[src/rtl/real_to_pwl.sv]
// Converts a stepwise signed sample stream into a slope-limited piecewise-linear waveform.
// Each change of in_val starts a 2^TR_LOG2-cycle linear ramp from the current output toward the new target.
module real_to_pwl #(
   parameter int unsigned WIDTH   = 16,
   parameter int unsigned TR_LOG2 = 2
) (
   input  logic                    clk,
   input  logic                    rst,
   input  logic signed [WIDTH-1:0] in_val,
   output logic signed [WIDTH-1:0] out_val,
   output logic signed [WIDTH-1:0] out_slope,
   output logic                    busy,
   output logic                    seg_start
);

   localparam int unsigned DW     = WIDTH + 1;
   localparam int unsigned RW     = TR_LOG2 + 1;
   localparam bit          RAMPED = (TR_LOG2 != 0);
   localparam logic signed [DW-1:0] BIAS      = DW'((2 ** TR_LOG2) - 1);
   localparam logic        [RW-1:0] RAMP_LAST = RW'((2 ** TR_LOG2) - 1);

   logic signed [WIDTH-1:0] target, target_d;
   logic signed [WIDTH-1:0] slope, slope_d;
   logic        [RW-1:0]    remaining, remaining_d;
   logic signed [WIDTH-1:0] out_d;
   logic                    seg_d;

   logic signed [DW-1:0]    delta;
   logic signed [DW-1:0]    biased;
   logic signed [WIDTH-1:0] seg_slope;

   // Per-cycle step of a new segment, truncated toward zero so the ramp never overshoots.
   always_comb begin
      delta     = {in_val[WIDTH-1], in_val} - {out_val[WIDTH-1], out_val};
      biased    = delta[DW-1] ? (delta + BIAS) : delta;
      seg_slope = WIDTH'(biased >>> TR_LOG2);
   end

   always_comb begin
      target_d    = target;
      slope_d     = slope;
      remaining_d = remaining;
      out_d       = out_val;
      seg_d       = 1'b0;
      if (in_val != target) begin
         target_d = in_val;
         seg_d    = 1'b1;
         if (RAMPED) begin
            out_d       = out_val + seg_slope;
            slope_d     = seg_slope;
            remaining_d = RAMP_LAST;
         end else begin
            out_d       = in_val;
            slope_d     = '0;
            remaining_d = '0;
         end
      end else if (remaining > RW'(1)) begin
         out_d       = out_val + slope;
         remaining_d = remaining - RW'(1);
      end else if (remaining == RW'(1)) begin
         // Final step snaps to target, absorbing the truncation residue.
         out_d       = target;
         slope_d     = '0;
         remaining_d = '0;
      end
   end

   always_ff @(posedge clk) begin
      if (rst) begin
         target    <= '0;
         slope     <= '0;
         remaining <= '0;
         out_val   <= '0;
         seg_start <= 1'b0;
      end else begin
         target    <= target_d;
         slope     <= slope_d;
         remaining <= remaining_d;
         out_val   <= out_d;
         seg_start <= seg_d;
      end
   end

   assign out_slope = slope;
   assign busy      = (remaining != '0);

endmodule

[config.mk]
export PLATFORM = ihp-sg13g2
export DESIGN_NAME = real_to_pwl
export DESIGN_NICKNAME = d
export VERILOG_FILES = /design/src/rtl/real_to_pwl.sv
export SDC_FILE = /design/constraint.sdc
export NUM_CORES = 1
export LEC_CHECK = 0
export BUFFER_PORTS_ARGS = -buffer_cell sg13g2_buf_4
export CORE_AREA = 20 20 154 157
export DETAILED_ROUTE_END_ITERATION = 16
export DIE_AREA = 0 0 174 177
export PLACE_DENSITY_LB_ADDON = 0.05
export SLEW_MARGIN = 40
export SYNTH_ARGS = -nofsm -noshare
export SYNTH_HDL_FRONTEND = slang
export SYNTH_SLANG_ARGS = --single-unit
export TNS_END_PERCENT = 100
[constraint.sdc]
create_clock -name clk -period 4.35 [get_ports clk]
set_clock_uncertainty 0.15 [all_clocks]
set_input_delay 0.6525 -clock clk [delete_from_list [all_inputs] [get_ports clk]]
set_output_delay 0.6525 -clock clk [all_outputs]
set_load 0.03 [all_outputs]
Word level (Yosys, flattened, before mapping):

Cells that the tools add are included.

* bits in registers: 52
* bits in latches: 0
* RAM bits: 0
* ROM bits: 0
* bits of input ports: 18
* logic and storage cells: 32
* memories kept: 0

* add/subtract/negate cells: 5
* multiply operators: 0
* div/mod/pow operators: 0
* magnitude comparators: 1
* equality and inequality tests: 3
* shift operators: 0
* multiplexer cells: 11
* bitwise gates (word level): 0
* reductions and logical operators: 6

Operators with widths (count)
* two-way mux 16 bit: 6
* adder 17 x 3 -> 17 bit (second input constant): 1
* two-way mux 17 bit: 1
* subtractor 16 x 16 -> 17 bit: 1
* adder 16 x 15 -> 16 bit: 1
* adder 16 bit: 1
* inequality test 16 bit: 1
* two-way mux 3 bit: 2
* nonzero test 3 bit: 2
* nonzero test 2 bit: 2
* equality test 3 x 1 -> 1 bit (second input constant): 1
* greater-than comparator 3 x 1 -> 1 bit (second input constant): 1
* subtractor 3 x 1 -> 3 bit (second input constant): 1
* two-way mux 2 bit: 1
* inequality test 2 bit (second input constant): 1
* AND reduction 2 bit: 1
* OR reduction 2 bit: 1
* two-way mux 1 bit: 1

Logic depth before layout (Yosys ltp):

Gate-level depths: netlist of run 1.

* word-level depth: 5
* gate-level depth with buffers: 21

Worst setup path before layout of run 1:

No wires, ideal clock.

* path type: input-to-reg
* start point: input in_val[8]
* end point: register out_val[14]
* library setup time: 127 ps
* arrival: 2976 ps
* path slack: 1097 ps
* stages: 20
* buffers on the path: 4
* path through: buf_2 -> nor2b_1 -> buf_2 -> o21ai_1 -> a221oi_1 -> and3_1 -> o21ai_1 -> a221oi_1 -> buf_4 -> and3_1 -> and2_1 -> buf_2 -> mux2_1 -> and4_1 -> o21ai_1 -> nand4_1 -> o21ai_1 -> a21oi_2 -> mux2_1 -> nand3_1

* longest elaborated chain between the ends: 5
* elaborated cells between the ends (all ways): 7
* classes of those cells: add/sub (3); eq/ne (1); mux (2); reduce/logical (1)

Ends and longest elaborated chain
* from (decl): line 9 `input logic signed [WIDTH-1:0] in_val,`
* subtractor 16 x 16 -> 17 bit: line 34 `delta = {in_val[WIDTH-1], in_val} - {out_val[WIDTH-1], out_val};`
* adder 17 x 3 -> 17 bit: line 35 `biased = delta[DW-1] ? (delta + BIAS) : delta;`
* two-way mux 17 bit: line 35
* adder 16 x 15 -> 16 bit: line 49 `out_d = out_val + seg_slope;`
* two-way mux 16 bit: line 45 `if (in_val != target) begin`
* to (signal assigned): line 79 `out_val <= out_d;`
* to (decl): line 10 `output logic signed [WIDTH-1:0] out_val,`

Parallel ways exist; a longest one is shown, timed or not.
A chain may end at the register's enable or synchronous reset.

Worst setup path after layout of run 1:

* start point: input in_val[1]
* end point: register out_val[11]

Same word-level chain as after synthesis.

==> flow_summary.yaml, run 1 <==
clocking:
  cts_tree: "built"
  cts_resized: 0
  clk_path_buf_depth: 2
  htreeDepth: 3
  cts_buffers: 9
  clk_latency_ps: 250
  root_buffer: "buf_4"
  clkTransAtPathRegs_ps: 60
  cts_hold_buffers: 0
  cts.sinks: 51
  cts_setup_buffers: 0
floorplan:
  die_x_um: 174
  ios: 52
  well_tap_count: 0
  std_cell_rows: 35
  die_h_um: 177
  dieArea_sq_um: 30800
  initial_core_util_pct: 54.7
  core_area_sq_um: 17700
final_layout:
  layout.cells.most_common: "o21ai_1"
  multi_input_area_sq_um: 6300
  final_cell_area_sq_um: 10600
  final_cell_mix: "o21ai_1 (85), nor2_1 (80), buf_4 (60)"
  diodes: 0
  final_nets: 882
  layout-drive-gt1-share_pct: 8.07
  regArea_sq_um: 2500
  area_growth_pct: 9.84
  fillers: 1024
  fin_util_pct: 60.1
synth:
  avgSynthCellArea_sq_um: 12.5
  synth_top_area_cell: "dfrbpq_1"
  synthDistinctLibCells: 38
  synth_area_sq_um: 9660
  synth_area_leaders: "dfrbpq_1 (26%), o21ai_1 (8.0%), xnor2_1 (7.8%)"
  synth-seq-cells: 51
  yosys_warnings: 1
  netlist_instances: 774
  ys_seq_area_share_pct: 25.9
  synth_top_area_share_pct: 25.9
placed_design:
  pre_cts_slack_ps: 394
  hpwl_mm: 18.9
  numPortBuffers: 51
  gp_congestion: 0.537
  placed_cell_area_sq_um: 10500
global_route:
  gr-usage-all-layers_pct: 10.1
  antenna_found_initial: 0
  use_metal2_pct: 24.6
  grt_pass1_wl_mm: 35.7
  grt_max_degree: 9
  grt_pass1_vias: 5484
  use_metal3_pct: 16.5
  grt_overflow: 0
  grt.busiest_layer: "Metal2"
  grt_util_metal4_pct: 0.329
power:
  peakVddDrop_v: 0.00796
  pwr_density_cell_nw_per_um2: 282
  p_leak_nw: 483
drt:
  drt_iter0_drc: 361
  ant_nets: 0
  vias: 5659
  wl_metal3_mm: 10.7
  via_per_inst: 6.53
  avgRoutedWirePerCell_um: 26.6
  metal4WireLength_mm: 1.32
  drc: 0
  wl_metal2_mm: 11.0
  dr.pass1.iters: 5
  routed_wl_mm: 23.1
timing:
  relSlewSlack_pct: 75.1
  fin_crit_ps: 3800
  hold_slack_ps: 173
  rsz0062_at_grt: "no"
  finalCritPeriodShare_pct: 87.3
  maxSlewViolCount: 0
  setup_viol: 0
  tightest_slew_ps: 624
  max_freq_mhz: 263
  finalWorstSetupSlack_ps: 552
  drv_fanout: 0
  hold_viol_final: 0
  setup_tns_ps: 0
worst_setup_path:
  max_stage_delay_ps: 300
  critical_path_required_ps: 4320
  crit_slowest_cell: "nor2_1"
  crit_family: "compound AO/OA/AOI/OAI gates"
  crit_type: "primary input to flip-flop"
  end_kind: "flip-flop"
  path_common_cell: "a221oi_1"
  cp_max_fo: 8
  path_cells: "buf_4 > buf_1 > nor2b_2 > a221oi_1 > buf_1 > o21ai_1 > nand3_1 > xnor2_1 > a221oi_1 > buf_1 > a21oi_1 > nor2_1 > o21ai_1 > a221oi_1 > o21ai_1 > nand2_1 > a221oi_1 > a221oi_1 > xnor2_1 > o21ai_1"
  cp.buffers_inverters: 4
  arrival_ps: 3770
  cp-start-kind: "primary input"
hold_path:
  hp-class: "flip-flop to flip-flop"
outcome:
  status: "finished, final reports clean"
run:
  cap_violations: 0
==> report_power, final <==
part / internal, W / switching [W]
logic: 0.000754 / 0.00110
clock network: 0.0000803 / 0.000124
registers: 0.000817 / 0.000110
total: 0.00165 / 0.00134
==> per-stage QoR <==
step           std cells  total power, W
6_report             867         0.00299
5_1_grt              867         0.00319
4_1_cts              867         0.00297
3_5_place_dp         853         0.00276
3_3_place_gp         853         0.00271
2_1_floorplan        824         0.00232
==> cell families after synthesis <==
family / after synthesis / synth area share, %
and+or+nand+nor: 343 / 32.3
xor gates and xnor gates: 77 / 11.6
AOI/OAI and AO/OA: 191 / 20.3
muxes: 6 / 1.13
other: 1 / 0.0752
DFF: 51 / 25.9
buffers and inverters: 105 / 8.79
==> state kept, by name (all words and copies together), names as in the netlist <==
name	cells
out_slope	15
out_val	16
remaining	3
seg_start	1
target	16
==> worst paths after layout <==
check	from	endpoint	slack (ps)	depth (start not counted)
worst max-delay path	in_val[1]	out_val[11]	550	20
worst min-delay path	out_slope[10]	out_slope[10]	170	2
worst max register to register	out_val[2]	out_val[11]	790	18
worst min register to register	out_slope[10]	out_slope[10]	170	2
==> tightest hold or removal path: stages (launching register included) <==
cell	delay (ps)
dfrbpq_1	210
nand2_1	40
o21ai_1	40
==> routing by layer <==
metal   vias to the layer above  share of wire, %
Metal4                        6               5.7
Metal3                      234                47
Metal5                        -              0.10
Metal1                     2830                 -
Metal2                     2589                48
==> synthesized netlist by cell type (all sizes together) <==
| cell | instances |
|---|---|
| a21o | 12 |
| a21oi | 51 |
| a221oi | 28 |
| a22oi | 15 |
| and2 | 24 |
| and3 | 12 |
| and4 | 11 |
| buf | 69 |
| dfrbpq | 51 |
| inv | 36 |
| mux2 | 6 |
| nand2 | 51 |
| nand2b | 40 |
| nand3 | 27 |
| nand3b | 5 |
| nand4 | 10 |
| nor2 | 80 |
| nor2b | 33 |
| nor3 | 16 |
| nor4 | 18 |
| o21ai | 85 |
| or2 | 11 |
| or3 | 1 |
| or4 | 4 |
| tiehi | 1 |
| xnor2 | 52 |
| xor2 | 25 |
==> layout make-up <==
cell class	count	area share, %
clock inverter	5	0.257
tie	51	3.49
inverter	36	1.85
multi-input combinational	617	59.4
timing repair buffer	98	10.2
sequential	51	23.6
clock buffer	9	1.23
No activity file was read; power rests on OpenSTA's default activity.
==> run 2, diff against run 1 <==
- clock period: 4.35 -> 3.3 ns (I/O delays scaled with it)
==> flow_summary.yaml, run 2 (synthesis results as in run 1) <==
timing:
  hold_slack_ps: 184
  tightest_slew_ps: 362
  drv_fanout: 0
  setup_viol: 0
  finalCritPeriodShare_pct: 94.6
  rsz0062_at_grt: "no"
  maxSlewViolCount: 0
  max_freq_mhz: 320
  relSlewSlack_pct: 85.6
  hold_viol_final: 0
  fin_crit_ps: 3120
clocking:
  clk_latency_ps: 240
  clkTransAtPathRegs_ps: 50
  htreeDepth: 3
  root_buffer: "buf_4"
  cts_hold_buffers: 0
  cts_tree: "built"
  cts.sinks: 51
  clk_path_buf_depth: 2
  cts_buffers: 9
worst_setup_path:
  r2r_setup_slack_ps: 210
  critical_path_required_ps: 3260
  crit_type: "primary input to flip-flop"
  startpoint: "in_val[0]"
  reg2reg_to: "out_val[11]"
  ff2ff_path_depth: 19
  r2r_start: "out_val[0]"
  cp_max_fo: 6
  cp-start-kind: "primary input"
  end_kind: "flip-flop"
  cp-endpoint: "out_val[11]"
  arrival_ps: 3080
drt:
  vias: 5895
  via_per_inst: 6.33
  avgRoutedWirePerCell_um: 25.2
  wl_metal3_mm: 10.5
  drt_iter0_drc: 389
  wl_metal2_mm: 11.5
  dr.pass1.iters: 5
  drc: 0
  metal4WireLength_mm: 1.43
  routed_wl_mm: 23.5
  ant_nets: 0
power:
  pwr_density_cell_nw_per_um2: 368
  p_total_w: 0.00409
  peakVddDrop_v: 0.00587
  p_leak_nw: 457
global_route:
  grt_overflow: 0
  grt_pass1_vias: 5489
  grt_max_degree: 9
  antenna_found_initial: 0
  gr-usage-all-layers_pct: 10.2
  grt_pass1_wl_mm: 36.2
hold_path:
  hp-class: "flip-flop to flip-flop"
final_layout:
  multi_input_area_sq_um: 6330
  diodes: 0
  final_cell_mix: "buf_1 (104), o21ai_1 (85), nor2_1 (79)"
  regArea_sq_um: 2500
  layout.cells.most_common: "buf_1"
  final_nets: 947
  area_growth_pct: 15.1
  layout-drive-gt1-share_pct: 8.69
  fillers: 975
floorplan:
  die_h_um: 177
  die_x_um: 174
  initial_core_util_pct: 54.7
  std_cell_rows: 35
  well_tap_count: 0
  core_area_sq_um: 17700
  dieArea_sq_um: 30800
  ios: 52
placed_design:
  numPortBuffers: 51
  gp_congestion: 0.504
  hpwl_mm: 19.2
run:
  cap_violations: 0
outcome:
  status: "finished, final reports clean"
==> run 2: stage by stage <==
stage,cells,utilization [%],worst slack (ps),area (sq um),setup TNS (ps)
after floorplan,824,-,205,10000,0
after global placement,909,61.5,36.3,10900,0
after detailed placement,909,61.5,-28.7,10900,-30.1
after CTS,923,62.4,161,11000,0
after global routing,932,63.0,5.06,11100,0
final,932,63.0,178,11100,0
==> run 2: how the worst min path moves through the flow <==
stage             startpoint            end  cells after the start
2_1_floorplan   remaining[2]   remaining[2]                      2
3_3_place_gp    remaining[2]   remaining[2]                      2
3_5_place_dp    remaining[2]   remaining[2]                      2
4_1_cts         remaining[2]   remaining[2]                      2
5_1_grt         remaining[2]   remaining[2]                      2
6_report       out_slope[12]  out_slope[12]                      2
==> run 2: what timing repair did <==
item	4_1_cts	5_1_grt
gates resized for setup	0	5
endpoints found under the setup margin	0	6
setup buffers	0	9
==> run 2: per-layer routing <==
metal / vias up / share of wire [%] / GRT usage (%)
Metal4: 4 / 6.1 / 0.194
Metal5: - / 0.10 / 0
Metal3: 265 / 45 / 16.2
Metal2: 2661 / 49 / 25.5
Metal1: 2965 / - / -
==> run 2: final cells by class <==
type	count	share of cell area (%)
clock buffer	9	1.17
clock inverter	5	0.245
inverter	36	1.76
multi-input combinational	617	56.9
sequential	51	22.5
tie	51	3.33
timing repair buffer	163	14.1
==> run 2: power breakdown <==
group / internal (W) / total [W] / switching, W
Clock: 0.000105 / 0.000254 / 0.000148
Sequential: 0.00108 / 0.00122 / 0.000140
Combinational: 0.00111 / 0.00261 / 0.00150
==> run 2: worst max-delay path, cell delays in order <==
cell      delay [ps]
buf_4             60
nor2b_2           60
a221oi_1          80
buf_2            130
o21ai_1          200
nand3_1          200
a21oi_1          130
xnor2_1          160
buf_1            110
nand3_1           80
buf_2            110
a221oi_1         190
xnor2_1          180
nor2_1            70
o21ai_1          160
nand2_1          140
a221oi_1         180
a221oi_1         140
xnor2_1          130
o21ai_1           80
==> run 3, diff against run 2 <==
- CAP_MARGIN: unset -> 15
- SETUP_SLACK_MARGIN: unset -> 0.2
==> flow_summary.yaml, run 3 (synthesis results as in run 1) <==
floorplan:
  core_area_sq_um: 17700
  die_x_um: 174
  die_h_um: 177
  std_cell_rows: 35
  initial_core_util_pct: 54.7
  ios: 52
  well_tap_count: 0
  dieArea_sq_um: 30800
final_layout:
  layout.cells.most_common: "buf_1"
  final_cell_mix: "buf_1 (112), o21ai_1 (85), nor2_1 (78)"
  multi_input_area_sq_um: 6370
  fillers: 973
  regArea_sq_um: 2500
  final_cell_area_sq_um: 11400
  final_cells: 950
  area_growth_pct: 17.6
  diodes: 0
  layout-drive-gt1-share_pct: 11.3
  final_nets: 965
clocking:
  clk_latency_ps: 240
  clkTransAtPathRegs_ps: 60
  cts_tree: "built"
  root_buffer: "buf_4"
  htreeDepth: 3
  clk_path_buf_depth: 2
  cts.sinks: 51
  cts_buffers: 9
worst_setup_path:
  end_kind: "flip-flop"
  crit_type: "primary input to flip-flop"
  cp.buffers_inverters: 4
  crit_slowest_cell: "nand3_1"
  cp_max_fo: 6
  arrival_ps: 3060
  path_cells: "buf_16 > nor2b_2 > a221oi_1 > buf_2 > o21ai_1 > nand3_1 > xnor2_1 > a221oi_1 > buf_2 > nand3_1 > buf_2 > a221oi_1 > xnor2_1 > nor2_1 > o21ai_1 > and3_2 > o21ai_1 > a21oi_2 > mux2_1 > nand3_1"
  crit_family: "compound AO/OA/AOI/OAI gates"
  max_stage_delay_ps: 220
  cp-start-kind: "primary input"
  critical_path_required_ps: 3270
  r2r_start: "out_val[0]"
  startpoint: "in_val[0]"
placed_design:
  numPortBuffers: 51
  gp_congestion: 0.504
  placed_cell_area_sq_um: 10900
  hpwl_mm: 19.2
  dp.cells: 909
timing:
  hold_viol_final: 0
  max_freq_mhz: 324
  tightest_slew_ps: 342
  finalCritPeriodShare_pct: 93.7
  setup_tns_ps: 0
  setup_viol: 0
  fin_crit_ps: 3090
  rsz0062_at_grt: "yes"
  relSlewSlack_pct: 86.4
  drv_fanout: 0
  maxSlewViolCount: 0
global_route:
  grt_max_degree: 9
  gr-usage-all-layers_pct: 10.2
  grt_pass1_vias: 5499
  grt_pass1_wl_mm: 36.2
  grt_overflow: 0
  antenna_found_initial: 0
drt:
  top_layer_used: "Metal5"
  ant_nets: 0
  via_per_inst: 6.29
  metal4WireLength_mm: 1.39
  vias: 5978
  wl_metal3_mm: 10.6
  dr.pass1.iters: 5
  drc: 0
  drt_iter0_drc: 362
  routed_wl_mm: 23.8
  wl_metal2_mm: 11.8
  avgRoutedWirePerCell_um: 25.1
power:
  p_comb_share_pct: 64.5
  power.share.clock_pct: 6.2
  pwr_density_cell_nw_per_um2: 366
  power_switching_share_pct: 43.6
  netSwitchingPower_w: 0.00181
  p_leak_nw: 444
  peakVddDrop_v: 0.00586
  power.share.sequential_pct: 29.4
  p_int_w: 0.00234
run:
  cap_violations: 0
hold_path:
  min_from: "out_slope[12]"
  hp-class: "flip-flop to flip-flop"
outcome:
  status: "finished, final reports clean"
==> run 3: final timing paths <==
| kind | cells after the start | endpoint | slack (ps) |
|---|---|---|---|
| setup / recovery | 20 | out_val[14] | 210 |
| hold / removal | 2 | out_slope[12] | 180 |
| setup reg to reg | 19 | out_val[14] | 250 |
| hold reg to reg | 2 | out_slope[12] | 180 |
==> run 3: metrics by stage <==
step | setup slack (ps) | utilization (%) | hold slack, ps | power, W
finish | 209 | 64.4 | 184 | 0.00416
global route | 96.0 | 64.4 | 208 | 0.00445
CTS | 210 | 62.5 | 186 | 0.00403
detailed placement | -28.7 | 61.5 | 168 | 0.00376
global placement | 36.3 | 61.5 | 138 | 0.00368
floorplan | 205 | - | 127 | 0.00306
==> run 3: repair_timing <==
| action | CTS | global route |
|---|---|---|
| setup endpoints to repair | 1 | 8 |
| pin swaps | 2 | 40 |
| resized for setup | 1 | 30 |
| setup buffers | 1 | 26 |
| hold buffers | 0 | 0 |
==> run 3: worst register-to-register path, delay by kind of cell (launching register included) <==
kind | cells | stage delay (ps)
flops | 1 | 210
xor+xnor | 2 | 350
mux | 1 | 190
simple gates | 6 | 730
buf+inv | 3 | 370
compound gates | 7 | 930
==> run 3: area by class of cell <==
class                      count  share of cell area [%]
clock buffer                   9                    1.15
sequential                    51                    22.0
multi-input combinational    617                    56.1
inverter                      36                    1.74
tie                           51                    3.26
timing repair buffer         181                    15.5
clock inverter                 5                   0.240
==> run 3: power by group through the flow <==
stage               registers, W  clock network (W)  logic (W)
finish                   0.00122           0.000257    0.00268
global route             0.00124           0.000288    0.00292
CTS                      0.00122           0.000269    0.00255
detailed placement       0.00123                  0    0.00253
global placement         0.00122                  0    0.00246
floorplan                0.00130                  0    0.00176
==> run 3: metal layers <==
metal,vias up,track usage (%)
Metal1,2997,-
Metal2,2699,25.5
Metal3,274,16.2
Metal4,8,0.194
Metal5,-,0
